`src/rtl/imem_loader_if.sv`:
```
// ---------------------------------------------------------------------------
// imem_loader_if
//   Bundles the two buses that pass through the program loader.
//   - Byte stream in: byte_in / byte_valid from the host, byte_ready back.
//   - Instruction-memory write port out: imem_we / imem_waddr / imem_wdata.
//   Modports:
//     master : the environment (byte source and instruction memory).
//     slave  : the loader itself.
// ---------------------------------------------------------------------------
interface imem_loader_if #(
  parameter int ADDR_W = 6
) ();

  // Byte stream from the host.
  logic [7:0]        byte_in;
  logic              byte_valid;
  logic              byte_ready;

  // Synchronous write port of the instruction memory.
  logic              imem_we;
  logic [ADDR_W-1:0] imem_waddr;
  logic [31:0]       imem_wdata;

  modport master (
    output byte_in,
    output byte_valid,
    input  byte_ready,
    input  imem_we,
    input  imem_waddr,
    input  imem_wdata
  );

  modport slave (
    input  byte_in,
    input  byte_valid,
    output byte_ready,
    output imem_we,
    output imem_waddr,
    output imem_wdata
  );

endinterface

```
`src/rtl/imem_loader.sv`:
```
// ---------------------------------------------------------------------------
// imem_loader
//   Write side of the single-cycle CPU's instruction store. A load request
//   latches a word count; the loader then takes a byte stream, packs every
//   four bytes big-endian into a 32-bit word and writes it at consecutive
//   word addresses starting from 0. Locations above the loaded image are
//   zero-filled so the memory never holds stale code. The CPU is held in
//   reset for the whole load and released only once the image is complete.
//
// Ports
//   clk        in   rising-edge clock
//   rst        in   asynchronous, active-high reset
//   start      in   one-cycle load request, honoured only in IDLE
//   load_len   in   words to load (1..DEPTH), sampled with start
//   bus        --   slave side of imem_loader_if (byte stream + imem write)
//   cpu_hold   out  CPU held in reset while a load is in progress
//   busy       out  loader is not idle
//   done       out  one-cycle pulse when the image is complete
//   err        out  one-cycle pulse after a rejected request
//   checksum   out  XOR of all bytes accepted by the current/last load
//
// All outputs are decoded from flops only; nothing combinational runs from
// an input to an output.
// ---------------------------------------------------------------------------
module imem_loader #(
  parameter int DEPTH  = 64,
  parameter int ADDR_W = 6
) (
  input  logic            clk,
  input  logic            rst,
  input  logic            start,
  input  logic [ADDR_W:0] load_len,
  imem_loader_if.slave    bus,
  output logic            cpu_hold,
  output logic            busy,
  output logic            done,
  output logic            err,
  output logic [7:0]      checksum
);

  localparam int LEN_W = ADDR_W + 1;

  localparam logic [ADDR_W:0]   DEPTH_LEN = LEN_W'(DEPTH);
  localparam logic [ADDR_W:0]   CNT_ONE   = LEN_W'(1);
  localparam logic [ADDR_W-1:0] ADDR_ONE  = ADDR_W'(1);
  localparam logic [ADDR_W-1:0] LAST_ADDR = ADDR_W'(DEPTH - 1);

  typedef enum logic [2:0] {
    S_IDLE  = 3'd0,
    S_RECV  = 3'd1,
    S_WRITE = 3'd2,
    S_CLEAR = 3'd3,
    S_DONE  = 3'd4
  } state_e;

  // A request is legal only for a non-empty image that fits in memory.
  function automatic logic len_ok(input logic [ADDR_W:0] len);
    return (len != {LEN_W{1'b0}}) && (len <= DEPTH_LEN);
  endfunction

  // Running XOR checksum over the accepted byte stream.
  function automatic logic [7:0] csum_next(input logic [7:0] csum,
                                           input logic [7:0] b);
    return csum ^ b;
  endfunction

  state_e            state_q,    state_d;
  logic [ADDR_W:0]   len_q,      len_d;
  logic [ADDR_W:0]   word_cnt_q, word_cnt_d;
  logic [ADDR_W-1:0] addr_q,     addr_d;
  logic [1:0]        byte_cnt_q, byte_cnt_d;
  logic [31:0]       shift_q,    shift_d;
  logic [7:0]        csum_q,     csum_d;
  logic              err_q,      err_d;

  logic              byte_take;
  logic [ADDR_W:0]   words_written;

  // State and datapath registers; async reset returns every output to idle.
  always_ff @(posedge clk or posedge rst) begin
    if (rst) begin
      state_q    <= S_IDLE;
      len_q      <= {LEN_W{1'b0}};
      word_cnt_q <= {LEN_W{1'b0}};
      addr_q     <= {ADDR_W{1'b0}};
      byte_cnt_q <= 2'd0;
      shift_q    <= 32'h0000_0000;
      csum_q     <= 8'h00;
      err_q      <= 1'b0;
    end else begin
      state_q    <= state_d;
      len_q      <= len_d;
      word_cnt_q <= word_cnt_d;
      addr_q     <= addr_d;
      byte_cnt_q <= byte_cnt_d;
      shift_q    <= shift_d;
      csum_q     <= csum_d;
      err_q      <= err_d;
    end
  end

  // Next-state and datapath update for the load sequence.
  always_comb begin
    state_d       = state_q;
    len_d         = len_q;
    word_cnt_d    = word_cnt_q;
    addr_d        = addr_q;
    byte_cnt_d    = byte_cnt_q;
    shift_d       = shift_q;
    csum_d        = csum_q;
    err_d         = 1'b0;
    byte_take     = (state_q == S_RECV) && bus.byte_valid;
    words_written = word_cnt_q + CNT_ONE;

    case (state_q)
      S_IDLE: begin
        if (start) begin
          if (len_ok(load_len)) begin
            state_d    = S_RECV;
            len_d      = load_len;
            word_cnt_d = {LEN_W{1'b0}};
            addr_d     = {ADDR_W{1'b0}};
            byte_cnt_d = 2'd0;
            csum_d     = 8'h00;
          end else begin
            err_d = 1'b1;
          end
        end else begin
          state_d = S_IDLE;
        end
      end

      S_RECV: begin
        if (byte_take) begin
          // Big-endian packing: the first byte ends up in [31:24].
          shift_d    = {shift_q[23:0], bus.byte_in};
          csum_d     = csum_next(csum_q, bus.byte_in);
          byte_cnt_d = byte_cnt_q + 2'd1;
          if (byte_cnt_q == 2'd3) begin
            state_d = S_WRITE;
          end else begin
            state_d = S_RECV;
          end
        end else begin
          state_d = S_RECV;
        end
      end

      S_WRITE: begin
        word_cnt_d = words_written;
        if (words_written < len_q) begin
          state_d = S_RECV;
          addr_d  = addr_q + ADDR_ONE;
        end else if (len_q == DEPTH_LEN) begin
          // Full image: the address stays at DEPTH-1 rather than wrapping.
          state_d = S_DONE;
        end else begin
          state_d = S_CLEAR;
          addr_d  = addr_q + ADDR_ONE;
        end
      end

      S_CLEAR: begin
        if (addr_q == LAST_ADDR) begin
          state_d = S_DONE;
        end else begin
          state_d = S_CLEAR;
          addr_d  = addr_q + ADDR_ONE;
        end
      end

      S_DONE: begin
        state_d = S_IDLE;
      end

      default: begin
        state_d = S_IDLE;
      end
    endcase
  end

  // Output decode from the registered state and datapath.
  always_comb begin
    bus.byte_ready = 1'b0;
    bus.imem_we    = 1'b0;
    bus.imem_waddr = addr_q;
    bus.imem_wdata = 32'h0000_0000;
    cpu_hold       = 1'b0;
    busy           = 1'b1;
    done           = 1'b0;
    err            = err_q;
    checksum       = csum_q;

    case (state_q)
      S_IDLE: begin
        busy = 1'b0;
      end
      S_RECV: begin
        bus.byte_ready = 1'b1;
        cpu_hold       = 1'b1;
      end
      S_WRITE: begin
        bus.imem_we    = 1'b1;
        bus.imem_wdata = shift_q;
        cpu_hold       = 1'b1;
      end
      S_CLEAR: begin
        // Zero-fill: the data bus keeps its default of zero.
        bus.imem_we = 1'b1;
        cpu_hold    = 1'b1;
      end
      S_DONE: begin
        done = 1'b1;
      end
      default: begin
        busy = 1'b0;
      end
    endcase
  end

endmodule

```
`src/flat_wrapper.sv`:
```
// flat-port wrapper written by rule: the top's interface ports become plain ports
module imem_loader_flat 
#(
  parameter int DEPTH  = 64,
  parameter int ADDR_W = 6
)
  (clk, rst, start, load_len, cpu_hold, busy, done, err, checksum, bus_byte_in, bus_byte_valid, bus_byte_ready, bus_imem_we, bus_imem_waddr, bus_imem_wdata);
  imem_loader_if #(.ADDR_W(ADDR_W)) bus_i ();
  input  logic clk;
  input  logic rst;
  input  logic start;
  input  logic [ADDR_W:0] load_len;
  output logic cpu_hold;
  output logic busy;
  output logic done;
  output logic err;
  output logic [7:0] checksum;
  input wire logic [$bits(bus_i.byte_in)-1:0] bus_byte_in;
  input wire logic [$bits(bus_i.byte_valid)-1:0] bus_byte_valid;
  output wire logic [$bits(bus_i.byte_ready)-1:0] bus_byte_ready;
  output wire logic [$bits(bus_i.imem_we)-1:0] bus_imem_we;
  output wire logic [$bits(bus_i.imem_waddr)-1:0] bus_imem_waddr;
  output wire logic [$bits(bus_i.imem_wdata)-1:0] bus_imem_wdata;
  assign bus_i.byte_in = bus_byte_in;
  assign bus_i.byte_valid = bus_byte_valid;
  assign bus_byte_ready = bus_i.byte_ready;
  assign bus_imem_we = bus_i.imem_we;
  assign bus_imem_waddr = bus_i.imem_waddr;
  assign bus_imem_wdata = bus_i.imem_wdata;
  imem_loader #(.DEPTH(DEPTH), .ADDR_W(ADDR_W)) u_core (.clk(clk), .rst(rst), .start(start), .load_len(load_len), .bus(bus_i), .cpu_hold(cpu_hold), .busy(busy), .done(done), .err(err), .checksum(checksum));
endmodule
```
`config.mk`:
```
export PLATFORM = ihp-sg13g2
export DESIGN_NAME = imem_loader_flat
export DESIGN_NICKNAME = d
export VERILOG_FILES = /design/src/rtl/imem_loader_if.sv /design/src/rtl/imem_loader.sv /design/src/flat_wrapper.sv
export SDC_FILE = /design/constraint.sdc
export NUM_CORES = 1
export LEC_CHECK = 0
export BUFFER_PORTS_ARGS = -buffer_cell sg13g2_buf_2
export CELL_PAD_IN_SITES_DETAIL_PLACEMENT = 0
export CELL_PAD_IN_SITES_GLOBAL_PLACEMENT = 1
export CORE_ASPECT_RATIO = 0.6
export CORE_MARGIN = 20
export CORE_UTILIZATION = 38
export DETAILED_ROUTE_END_ITERATION = 8
export PLACE_DENSITY = 0.76
export SLEW_MARGIN = 15
export SYNTH_ARGS = -nofsm -noshare
export SYNTH_HDL_FRONTEND = slang
export SYNTH_SLANG_ARGS = --single-unit
```
`constraint.sdc`:
```
create_clock -name clk -period 3 [get_ports clk]
set_input_delay 0.15 -clock clk [delete_from_list [all_inputs] [get_ports clk]]
set_output_delay 0.15 -clock clk [all_outputs]
set_load 0.01 [all_outputs]
```
* After elaboration in Yosys (flattened, before gate mapping)
Cells that the tools add are included.
** Operators by class
- Reductions and logical operators :: 15
- Bitwise operators :: 1
- Add/subtract/negate cells :: 3
- Equal/unequal tests :: 13
- Muxes and demuxes :: 34
- $lt $le $gt $ge :: 2
** Operator list (count)
- two-way mux 32 bit :: 1
- two-way mux 6 bit :: 5
- two-way mux 8 bit :: 3
- case mux 6 bit (3 select lines) :: 1
- case mux 8 bit (2 select lines) :: 1
- two-way mux 3 bit :: 5
- two-way mux 7 bit :: 2
- case mux 7 bit (2 select lines) :: 1
- case mux 3 bit (4 select lines) :: 1
- two-way mux 2 bit :: 5
- two-way mux 1 bit :: 8
- XOR 8 bit :: 1
- adder 7 x 1 -> 7 bit, second input constant :: 1
- == test 7 bit, second input constant :: 1
- less-or-equal comparator 7 bit, second input constant :: 1
- less-than comparator 7 bit :: 1
- nonzero test 7 bit :: 1
- adder 6 x 1 -> 6 bit, second input constant :: 1
- == test 3 x 2 -> 1 bit, second input constant :: 2
- == test 6 bit, second input constant :: 1
- != test 3 x 2 -> 1 bit, second input constant :: 2
- AND reduction 3 bit :: 2
- AND reduction 5 bit :: 1
- != test 2 x 1 -> 1 bit, second input constant :: 2
- 15 further kinds :: 18
** Storage, ports and cells
- Word-level logic and storage cells :: 76
- Bits in registers :: 66

* Logic depth before layout (Yosys ltp)
Gate-level depths: netlist of run 1.
- Depth after elaboration :: 5
- Mapped depth :: 10

* Least setup slack after synthesis of run 1
No wires, ideal clock.
- Path kind :: reg-to-reg
- From :: reg u_core.word_cnt_q[2]
- To :: reg u_core.addr_q[5], in the netlist u_core.bus.imem_waddr[5]
- Cell stages (with the launch flop) :: 10
- Data arrival time :: 1.316 ns
- Slack :: 1.566 ns
- Data required time :: 2.882 ns
- Buffers on the path :: 2
- Library setup time :: 0.118 ns
- Cells stage by stage :: dfrbpq_1 nand3_1 nor3_2 xnor2_1 a221oi_1 a22oi_1 buf_4 buf_16 o21ai_1 and3_1
** Between the ends
- Longest elaborated chain between the ends :: 4
- Elaborated cells between the ends (all ways) :: 6
- Those cells by class :: add/sub (1); order compare (1); eq/ne (1); mux (2); reduce/logical (1)
** RTL lines
- start: declaration :: RTL line imem_loader.sv:69 : logic [ADDR_W:0] word_cnt_q, word_cnt_d;
- start signal: assignment :: RTL line imem_loader.sv:84 : word_cnt_q <= {LEN_W{1'b0}};
- start signal: assignment :: RTL line imem_loader.sv:93 : word_cnt_q <= word_cnt_d;
- adder 7 x 1 -> 7 bit * :: RTL line imem_loader.sv:113 : words_written = word_cnt_q + CNT_ONE;
- less-than comparator 7 bit * :: RTL line imem_loader.sv:151 : if (words_written < len_q) begin
- != test 3 x 2 -> 1 bit (no source line) or two-way mux 6 bit (tied branches)
- AND reduction 5 bit (no source line) or case mux 6 bit (3 select lines) (tied branches)
- end signal: assignment :: RTL line imem_loader.sv:85 : addr_q <= {ADDR_W{1'b0}};
- end signal: assignment :: RTL line imem_loader.sv:94 : addr_q <= addr_d;
- end: declaration :: RTL line imem_loader.sv:70 : logic [ADDR_W-1:0] addr_q, addr_d;
Mark *: on every way between the ends. The rest lies on a longest branch, timed or not.
A chain may end at the register's enable or synchronous reset.

* Final worst setup path of run 1
- From :: reg u_core.word_cnt_q[2]
- To :: reg u_core.addr_q[2], in the netlist u_core.bus.imem_waddr[2]
Same word-level chain as after synthesis.

==> impl_metrics.ini, run 1 <==
[outcome]
outcome = complete, but fails checks
violations = max-fanout violations

[worst_setup_path]
start_kind = register
worstPathRequired_ns = 3.16
slowest_stage = nand3_1
cp_cell_sequence = nand3_1 -> xnor2_1 -> a221oi_1 -> nand3_1 -> a22oi_1 -> buf_1 -> buf_1 -> or3_2 -> nand3_1
r2r.worst_path.cells = 9
cp_slowest_stage_delay_ns = 0.27
r2r-end = u_core.bus.imem_waddr[2]
end_kind = register
cp_num_buf_inv = 2
crit_top_cell = nand3_1
worst-path-max-fanout = 8
path_delay_family = simple AND/OR/NAND/NOR gates
cp_num_cells = 9
reg2reg_from = u_core.word_cnt_q[2]
reg2reg_setup_slack_ns = 1.15
crit_type = reg2reg
crit_arrival_ns = 2.01

[timing]
drv_fanout = 1
hold_viol = 0
relSlewSlack_pct = 84.4
maxSlewViolCount = 0
rsz0062_at_grt = no
hold_ws_ns = 0.0348
tightest_slew_ns = 0.392
fin_tns_setup_ns = 0
min_period_over_period_pct = 61.6
clock_skew_ns = 0.00641
max_freq_ghz = 0.541
period_needed_ns = 1.85
setup_viol_count_final = 0

[clocking]
cts_setup_buffers = 0
ctsHoldBuffers = 0
cts_buffers = 17
post_cts_resized = 0
path_clk_slew_ns = 0.03
clkSinkCount = 66
clock_path_buffers = 2
htreeDepth = 4
clock_latency_ns = 0.29
tritoncts = done
root_buffer = buf_8

[place]
dp.cells = 433
dp_hpwl_um = 9730
gp_congestion = 0.509
numPortBuffers = 70

[global_routing]
track_usage_pct = 5.98
grt_pass1_vias = 3085
antenna_found_initial = 0
grt_pass1_wl_um = 19500
grt_max_degree = 17
overflow = 0

[min_path]
worstHoldPathType = in2reg
hold_depth = 3
min_to = u_core.len_q[4]
worstHoldStart = load_len[4]

[power_and_ir_drop]
switchingPower_w = 0.000974
internal_power_w = 0.00301
power_density_mw_per_mm2 = 517
power.share.clock_pct = 28.7
leakagePower_nw = 544
combPwrFrac_pct = 22.4
switching_share_pct = 24.5
p_seq_share_pct = 48.9
vdd_drop_max_mv = 4.29

[detailed_routing]
drcViolationCount = 0
ant_nets = 0
viasPerCell = 6.00
drt-total-wl_um = 12500
drt_iter0_markers = 85
dr.pass1.iters = 6
wl_per_cell_um = 26.9
num_vias = 2784

[yosys]
post-synth-top-count-cell = dfrbpq_1
ys.flop_type = dfrbpq_1
ys_warn_count = 1
mappedNetlistArea_mm2 = 0.00622
ys_seq_area_share_pct = 52.0
syn_inst = 350
netlist.area_leader.share_pct = 52.0
yosysUniqueCellTypes = 31
yosys.area.top_type = dfrbpq_1
yosys_register_bits = 66
syn_nets = 369
synth_common_cells = dfrbpq_1 (66), and2_1 (40), mux2_1 (35)
synth_area_leaders = dfrbpq_1 (52%), mux2_1 (10%), and2_1 (5.8%), o21ai_1 (4.2%), nor2_1 (3.6%)
avgSynthCellArea_um2 = 17.8

[cells_and_area]
fin_nets = 471
drive_above_1_share_pct = 19.8
antenna_cells = 0
final_cells = 464
fill_cells = 895
areaGrowthSynthToFinish_pct = 23.7

[die]
initial_core_util_pct = 40.0
die_y_um = 139
fp.dieArea_mm2 = 0.0285
core_mm2 = 0.0156
pin_count = 71
die_w_um = 205
taps = 0
rows = 25

[run]
cap_viol_max_count = 0
[cell usage in the layout (no fill, tap or decap), drive strengths merged]
cell    instances
buf           116
dfrbpq         66
and2           40
mux2           35
nor2           31
nand2          30
inv            30
o21ai          29
nand3          12
a21oi           9
xor2            9
nor3            7
xnor2           6
a22oi           6
nand2b          5
nand4           4
a21o            4
nand3b          4
nor2b           3
and3            3
or4             3
or3             3
a221oi          3
nor4            2
and4            2
or2             2
[layout make-up]
type	instances	area, um^2	share of cell area [%]
flip-flops and latches	66	3230	42.0
multi-input cells	252	2710	35.1
repair buffers	99	846	11.0
clock buffers	17	749	9.74
inverters	16	87.1	1.13
clock inverters	14	76.2	0.990
[sequential cells by signal, indices dropped and copies added, names as in the netlist]
name                   cells
u_core.bus.imem_waddr      6
u_core.byte_cnt_q          2
u_core.checksum            8
u_core.err                 1
u_core.len_q               7
u_core.shift_q            32
u_core.state_q             3
u_core.word_cnt_q          7
[kinds of logic (layout without fill, tap and decap cells)]
family	count (synthesis)	count (layout)	share of synthesized area, %
AND/OR/NAND/NOR	151	151	21.7
flip-flops	66	66	52.0
AO/OA/AOI/OAI	51	51	8.11
multiplexers	35	35	10.2
buffers and inverters	32	146	4.52
XOR/XNOR	15	15	3.50
[per-stage QoR]
| step | power (W) | setup slack, ns | utilization [%] | area [um^2] |
|---|---|---|---|---|
| after detailed placement | 0.00286 | 1.20 | 44.2 | 6870 |
| final | 0.00398 | 1.15 | 49.5 | 7700 |
| after floorplan | 0.00253 | 1.49 | - | 6220 |
| after global routing | 0.00418 | 0.991 | 49.5 | 7700 |
| after CTS | 0.00402 | 1.14 | 49.5 | 7700 |
| after global placement | 0.00284 | 1.28 | 44.2 | 6870 |
[worst register-to-register path, stage delays in order (launching register included)]
cell	delay [ns]
dfrbpq_1	0.26
nand3_1	0.27
xnor2_1	0.15
a221oi_1	0.17
nand3_1	0.12
a22oi_1	0.13
buf_1	0.20
buf_1	0.20
or3_2	0.15
nand3_1	0.09
[layer usage]
layer	track usage [%]	wire, um	vias to the layer above	part of all wire [%]
Metal1	-	-	1463	-
Metal2	12.4	5740	1268	46
Metal3	11.5	6520	51	52
Metal4	0	190	2	1.5
Metal5	0	25	-	0.20
[power groups by stage]
stage                     combinational, W  sequential [W]  clock [W]
final                             0.000892         0.00195    0.00114
after global routing              0.000998         0.00199    0.00119
after CTS                         0.000906         0.00196    0.00116
after detailed placement          0.000899         0.00197          0
after global placement            0.000890         0.00195          0
after floorplan                   0.000635         0.00190          0
[worst max path at each step]
| stage | start | to | slack [ns] |
|---|---|---|---|
| 2_1_floorplan | rst | u_core.bus.imem_waddr[0] | 1.49 |
| 3_3_place_gp | u_core.word_cnt_q[1] | u_core.bus.imem_waddr[5] | 1.28 |
| 3_5_place_dp | u_core.word_cnt_q[2] | u_core.bus.imem_waddr[2] | 1.20 |
| 4_1_cts | u_core.state_q[2] | bus_imem_wdata[25] | 1.14 |
| 5_1_grt | u_core.state_q[2] | bus_imem_wdata[27] | 0.99 |
| 6_report | u_core.word_cnt_q[2] | u_core.bus.imem_waddr[2] | 1.15 |
No activity file was read; power rests on OpenSTA's default activity.
==> run 2: changes to the inputs <==
--- a/config.mk
+++ b/config.mk
@@ -12,7 +12,7 @@
 export CORE_MARGIN = 20
 export CORE_UTILIZATION = 38
 export DETAILED_ROUTE_END_ITERATION = 8
-export PLACE_DENSITY = 0.76
+export PLACE_DENSITY = 0.79
 export SLEW_MARGIN = 15
 export SYNTH_ARGS = -nofsm -noshare
 export SYNTH_HDL_FRONTEND = slang
==> constraint.sdc (replaced) <==
create_clock -name clk -period 1.6 [get_ports clk]
set_input_delay 0.08 -clock clk [delete_from_list [all_inputs] [get_ports clk]]
set_output_delay 0.08 -clock clk [all_outputs]
set_load 0.01 [all_outputs]
==> run 2 against run 1 <==
Compared with the run above: the run still ends with max-fanout violations unresolved; clock skew is 0.0020 ns lower; non-clock buffer count is 39 higher; fmax is 17% higher; first-iteration DRC count increased by 74%; design area is 6.2% higher; register-to-register slack got worse by 1.1 ns; die area did not move; flip-flop and latch count is the same; sequential share of layout area down 2.3 points; largest power group unchanged.
==> impl_metrics.ini, run 2 (synthesis gave the netlist of run 1 again) <==
[outcome]
outcome = complete, but fails checks
violations = max-fanout violations

[min_path]
hold_depth = 2
worstHoldPathType = in2reg

[clocking]
tritoncts = done
root_buffer = buf_8
clock_path_buffers = 2
htreeDepth = 4
cts_buffers = 17
path_clk_slew_ns = 0.03
clock_latency_ns = 0.29
clkSinkCount = 66

[worst_setup_path]
cp_slowest_stage_delay_ns = 0.22
crit_type = reg2reg
worst-path-max-fanout = 6
crit_arrival_ns = 1.75
r2r.worst_path.cells = 10
end_kind = register
start_kind = register
worstPathRequired_ns = 1.77
crit_top_cell = buf_1
slowest_stage = dfrbpq_2
cp_cell_sequence = nand4_1 -> buf_1 -> and2_1 -> a21o_1 -> a221oi_1 -> a22oi_1 -> buf_8 -> buf_1 -> or4_1 -> and3_1

[run]
cap_viol_max_count = 0

[timing]
relSlewSlack_pct = 87.1
period_needed_ns = 1.58
min_period_over_period_pct = 98.7
hold_viol = 0
maxSlewViolCount = 0
drv_fanout = 1
hold_ws_ns = 0.00594
max_freq_ghz = 0.633
setup_viol_count_final = 0
clock_skew_ns = 0.00446
worst_slack_ns = 0.0202
tightest_slew_ns = 0.324

[power_and_ir_drop]
leakagePower_nw = 522
switchingPower_w = 0.00183
p_seq_share_pct = 48.3
internal_power_w = 0.00572
vdd_drop_max_mv = 5.69
power.share.clock_pct = 28.2
switching_share_pct = 24.2
power_density_mw_per_mm2 = 924
combPwrFrac_pct = 23.6

[cells_and_area]
finalInstanceArea_mm2 = 0.00817
areaGrowthSynthToFinish_pct = 31.4
multi_input_area_mm2 = 0.00271
largest_reg_flops = 32
fin_nets = 510
regArea_mm2 = 0.00324
final_common_cell = buf_2
fill_cells = 865
antenna_cells = 0
top_register = u_core.shift_q
drive_above_1_share_pct = 21.7
mostFrequentLayoutCells = buf_2 (78), dfrbpq_1 (62), buf_1 (43), and2_1 (40), mux2_1 (35)

[global_routing]
grt_pass1_vias = 3083
grt_pass1_wl_um = 19600
track_usage_pct = 6.02
overflow = 0
grt_max_degree = 17
antenna_found_initial = 0

[detailed_routing]
wl_per_cell_um = 25.5
viasPerCell = 5.72
ant_nets = 0
num_vias = 2879
drcViolationCount = 0
drt_iter0_markers = 148
drt-total-wl_um = 12800
dr.pass1.iters = 4

[die]
die_w_um = 205
initial_core_util_pct = 40.0
pin_count = 71
rows = 25
die_y_um = 139
taps = 0
core_mm2 = 0.0156
fp.dieArea_mm2 = 0.0285

[place]
placed_area_mm2 = 0.00706
numPortBuffers = 70
pre_cts_ws_ns = -0.0259
gp_congestion = 0.528
dp_hpwl_um = 10100
run 2: cell types whose count changed in the layout (fill, tap and decap cells not counted):
cell           change
buf_1             +14
dlygate4sd3_1     +13
buf_2              +8
dfrbpq_1           -4
dfrbpq_2           +4
buf_4              +2
buf_8              +2
nand2_1            -1
nand2_2            +1
run 2: stage by stage:
stage / TNS, ns / power, W / util [%] / cells
finish: 0 / 0.00755 / 52.5 / 503
global route: -0.0914 / 0.00791 / 52.5 / 503
CTS: 0 / 0.00758 / 52.1 / 499
detailed placement: -0.0367 / 0.00542 / 45.4 / 454
global placement: 0 / 0.00537 / 45.4 / 454
floorplan: 0 / 0.00475 / - / 350
run 2: cell type report:
class	count	area share, %
Sequential cell	66	39.7
Clock buffer	17	9.17
Multi-Input combinational cell	252	33.2
Inverter	16	1.07
Timing Repair Buffer	138	16.0
Clock inverter	14	0.933
run 2: final timing paths:
path / start / endpoint / slack, ns
worst max register to register: u_core.word_cnt_q[3] / u_core.bus.imem_waddr[5] / 0.02
max in group asynchronous: rst / u_core.shift_q[19] / 0.96
worst max-delay path: u_core.word_cnt_q[3] / u_core.bus.imem_waddr[5] / 0.02
worst min register to register: u_core.shift_q[28] / u_core.shift_q[28] / 0.32
worst min-delay path: bus_byte_in[7] / u_core.shift_q[7] / 0.006
min in group asynchronous: rst / u_core.len_q[0] / 0.18
run 2: metal layers:
metal	vias up	GRT usage (%)	share of wire [%]	routed length, um
Metal5	-	0	0	0
Metal4	0	0	1.6	202
Metal3	31	11.8	53	6810
Metal2	1307	12.3	45	5830
Metal1	1541	-	-	-
run 2: power by group through the flow:
stage,clock network (W),logic (W),registers [W]
3_3_place_gp,0,0.00171,0.00367
3_5_place_dp,0,0.00175,0.00367
6_report,0.00213,0.00178,0.00365
4_1_cts,0.00215,0.00178,0.00366
5_1_grt,0.00221,0.00197,0.00373
2_1_floorplan,0,0.00119,0.00356
run 2: critical path, delay by kind of cell (launching register included):
family,cells,cell delay (ns)
AND/OR/NAND/NOR,4,0.52
AO/OA/AOI/OAI,3,0.43
flip-flops,1,0.22
buffers and inverters,3,0.30
run 2: repair_timing:
item,4_1_cts,5_1_grt
endpoints found under the setup margin,4,10
hold endpoints to repair,13,0
pin swaps,2,7
setup buffers,1,4
hold buffers,13,0
cloned,0,0
resized for setup,0,9
==> run 3: changes to the inputs <==
--- a/config.mk
+++ b/config.mk
@@ -6,13 +6,14 @@
 export NUM_CORES = 1
 export LEC_CHECK = 0
 export BUFFER_PORTS_ARGS = -buffer_cell sg13g2_buf_2
+export CAP_MARGIN = 10
 export CELL_PAD_IN_SITES_DETAIL_PLACEMENT = 0
 export CELL_PAD_IN_SITES_GLOBAL_PLACEMENT = 1
 export CORE_ASPECT_RATIO = 0.6
 export CORE_MARGIN = 20
 export CORE_UTILIZATION = 38
 export DETAILED_ROUTE_END_ITERATION = 8
-export PLACE_DENSITY = 0.79
+export PLACE_DENSITY = 0.76
 export SLEW_MARGIN = 15
 export SYNTH_ARGS = -nofsm -noshare
 export SYNTH_HDL_FRONTEND = slang
==> constraint.sdc (replaced) <==
create_clock -name clk -period 1.5 [get_ports clk]
set_input_delay 0.075 -clock clk [delete_from_list [all_inputs] [get_ports clk]]
set_output_delay 0.075 -clock clk [all_outputs]
set_load 0.01 [all_outputs]
==> run 3 against run 2 <==
Compared with the run above: the flow still finishes with violations (max-fanout violations); core utilization increased by 0.72 points; fmax increased by 9.0%; global-route usage increased by 0.33 points; die area unchanged; power increased by 8.0%; non-clock buffer count increased by 4; critical path type unchanged; largest power group unchanged; sequential share of layout area decreased by 0.58 points; highest routed layer unchanged; hold slack improved by 0.051 ns; largest cell class unchanged; combinational power increased by 13%.
==> impl_metrics.ini, run 3 (synthesis gave the netlist of run 1 again) <==
[power_and_ir_drop]
switchingPower_w = 0.00201
internal_power_w = 0.00615
switching_share_pct = 24.6
power_density_mw_per_mm2 = 985
power.share.clock_pct = 27.9
combPwrFrac_pct = 24.6
leakagePower_nw = 509
vdd_drop_max_mv = 8.81
p_seq_share_pct = 47.5

[place]
gp_congestion = 0.509
dp.cells = 454
numPortBuffers = 70
dp_hpwl_um = 10300
placed_area_mm2 = 0.00710

[die]
die_y_um = 139
taps = 0
die_w_um = 205
fp.dieArea_mm2 = 0.0285
pin_count = 71
initial_core_util_pct = 40.0
rows = 25
core_mm2 = 0.0156

[clocking]
clock_latency_ns = 0.29
tritoncts = done
root_buffer = buf_8
clkSinkCount = 66
path_clk_slew_ns = 0.03
htreeDepth = 4
cts_buffers = 17
clock_path_buffers = 2

[timing]
hold_ws_ns = 0.0573
relSlewSlack_pct = 90.5
tightest_slew_ns = 0.238
drv_fanout = 1
setup_viol_count_final = 0
min_period_over_period_pct = 96.6
maxSlewViolCount = 0
fin_tns_setup_ns = 0
hold_viol = 0
max_freq_ghz = 0.690
period_needed_ns = 1.45
clock_skew_ns = 0.00282

[worst_setup_path]
start_kind = register
end_kind = register
crit_arrival_ns = 1.63
worstPathRequired_ns = 1.68
worst-path-max-fanout = 6
crit_type = reg2reg

[detailed_routing]
wl_per_cell_um = 26.5
dr.pass1.iters = 4
drt-metal2-wl_um = 6710
drt_iter0_markers = 130
drcViolationCount = 0
dr_wl_metal4_um = 222
dr_wl_metal3_um = 6500
viasPerCell = 5.82
ant_nets = 0
num_vias = 2952
drt-total-wl_um = 13400

[cells_and_area]
finalInstanceArea_mm2 = 0.00828
largest_reg_flops = 32
final_common_cell = buf_2
fill_cells = 900
mostFrequentLayoutCells = buf_2 (78), dfrbpq_1 (64), buf_1 (43), and2_1 (40), mux2_1 (35)
top_register = u_core.shift_q
antenna_cells = 0
areaGrowthSynthToFinish_pct = 33.2
drive_above_1_share_pct = 22.5
final_cells = 507
fin_nets = 514

[outcome]
violations = max-fanout violations
outcome = complete, but fails checks

[global_routing]
grt_pass1_vias = 3194
use_metal3_pct = 11.4
metal4_usage_pct = 0
track_usage_pct = 6.35
grt_pass1_wl_um = 20500
grtUsagemetal2_pct = 14.2
grt.busiest_layer = Metal2
grt_max_degree = 17
antenna_found_initial = 0
overflow = 0

[min_path]
worstHoldPathType = in2reg

[run]
cap_viol_max_count = 0
==> run 3: changes by cell type in the layout (fill, tap and decap cells not counted), moves of 2 or more <==
cell | before | now
buf_8 | 3 | 6
dfrbpq_1 | 62 | 64
dfrbpq_2 | 4 | 2
dlygate4sd3_1 | 13 | 15
nor2_1 | 31 | 29
nor2_2 | 0 | 2
==> run 3: stage by stage <==
step	worst slack, ns	util, %	total power [W]
final	0.0503	53.2	0.00816
after global routing	-0.0278	53.2	0.00855
after CTS	0.0204	52.5	0.00818
after detailed placement	0.0292	45.6	0.00585
after global placement	0.0609	45.6	0.00580
after floorplan	0.0628	-	0.00507
==> run 3: final timing paths <==
kind                                      start            endpoint  slack, ns  cells after the start
hold / removal                   bus_byte_valid   u_core.state_q[1]       0.06                      3
setup reg to reg           u_core.word_cnt_q[0]   u_core.state_q[1]       0.05                      9
max in group asynchronous                   rst  u_core.shift_q[15]       0.87                      4
hold reg to reg              u_core.shift_q[28]  u_core.shift_q[28]       0.31                      1
min in group asynchronous                   rst     u_core.len_q[5]       0.13                      2
setup / recovery           u_core.word_cnt_q[0]   u_core.state_q[1]       0.05                      9
==> run 3: final cells by class <==
class                   count  area [um^2]  area share [%]
inverters                  16         87.1            1.05
clock inverters            14         76.2           0.920
flip-flops and latches     66         3240            39.1
clock buffers              17          749            9.05
repair buffers            142         1400            16.9
multi-input cells         252         2740            33.0
==> run 3: power groups by stage <==
stage | clock, W | combinational (W) | sequential [W]
2_1_floorplan | 0 | 0.00127 | 0.00380
3_5_place_dp | 0 | 0.00195 | 0.00390
3_3_place_gp | 0 | 0.00192 | 0.00388
6_report | 0.00227 | 0.00201 | 0.00387
4_1_cts | 0.00230 | 0.00200 | 0.00388
5_1_grt | 0.00237 | 0.00221 | 0.00396
==> run 3: routing by layer <==
metal	vias up	part of all wire (%)
Metal1	1546	-
Metal2	1354	50
Metal3	52	48
Metal4	0	1.7
Metal5	-	0
==> run 3: critical path, cell delays in order, from the launching register on <==
cell	delay (ns)
dfrbpq_2	0.21
nand4_1	0.19
xnor2_1	0.15
a221oi_1	0.18
nand3_1	0.11
a22oi_1	0.13
buf_8	0.12
buf_8	0.07
o21ai_1	0.06
a21o_1	0.12
==> run 3: what timing repair did <==
action / 4_1_cts / 5_1_grt
resized for setup: 2 / 13
endpoints found under the setup margin: 20 / 47
hold endpoints to repair: 15 / 0
setup buffers: 0 / 7
hold buffers: 15 / 0
pin swaps: 0 / 11
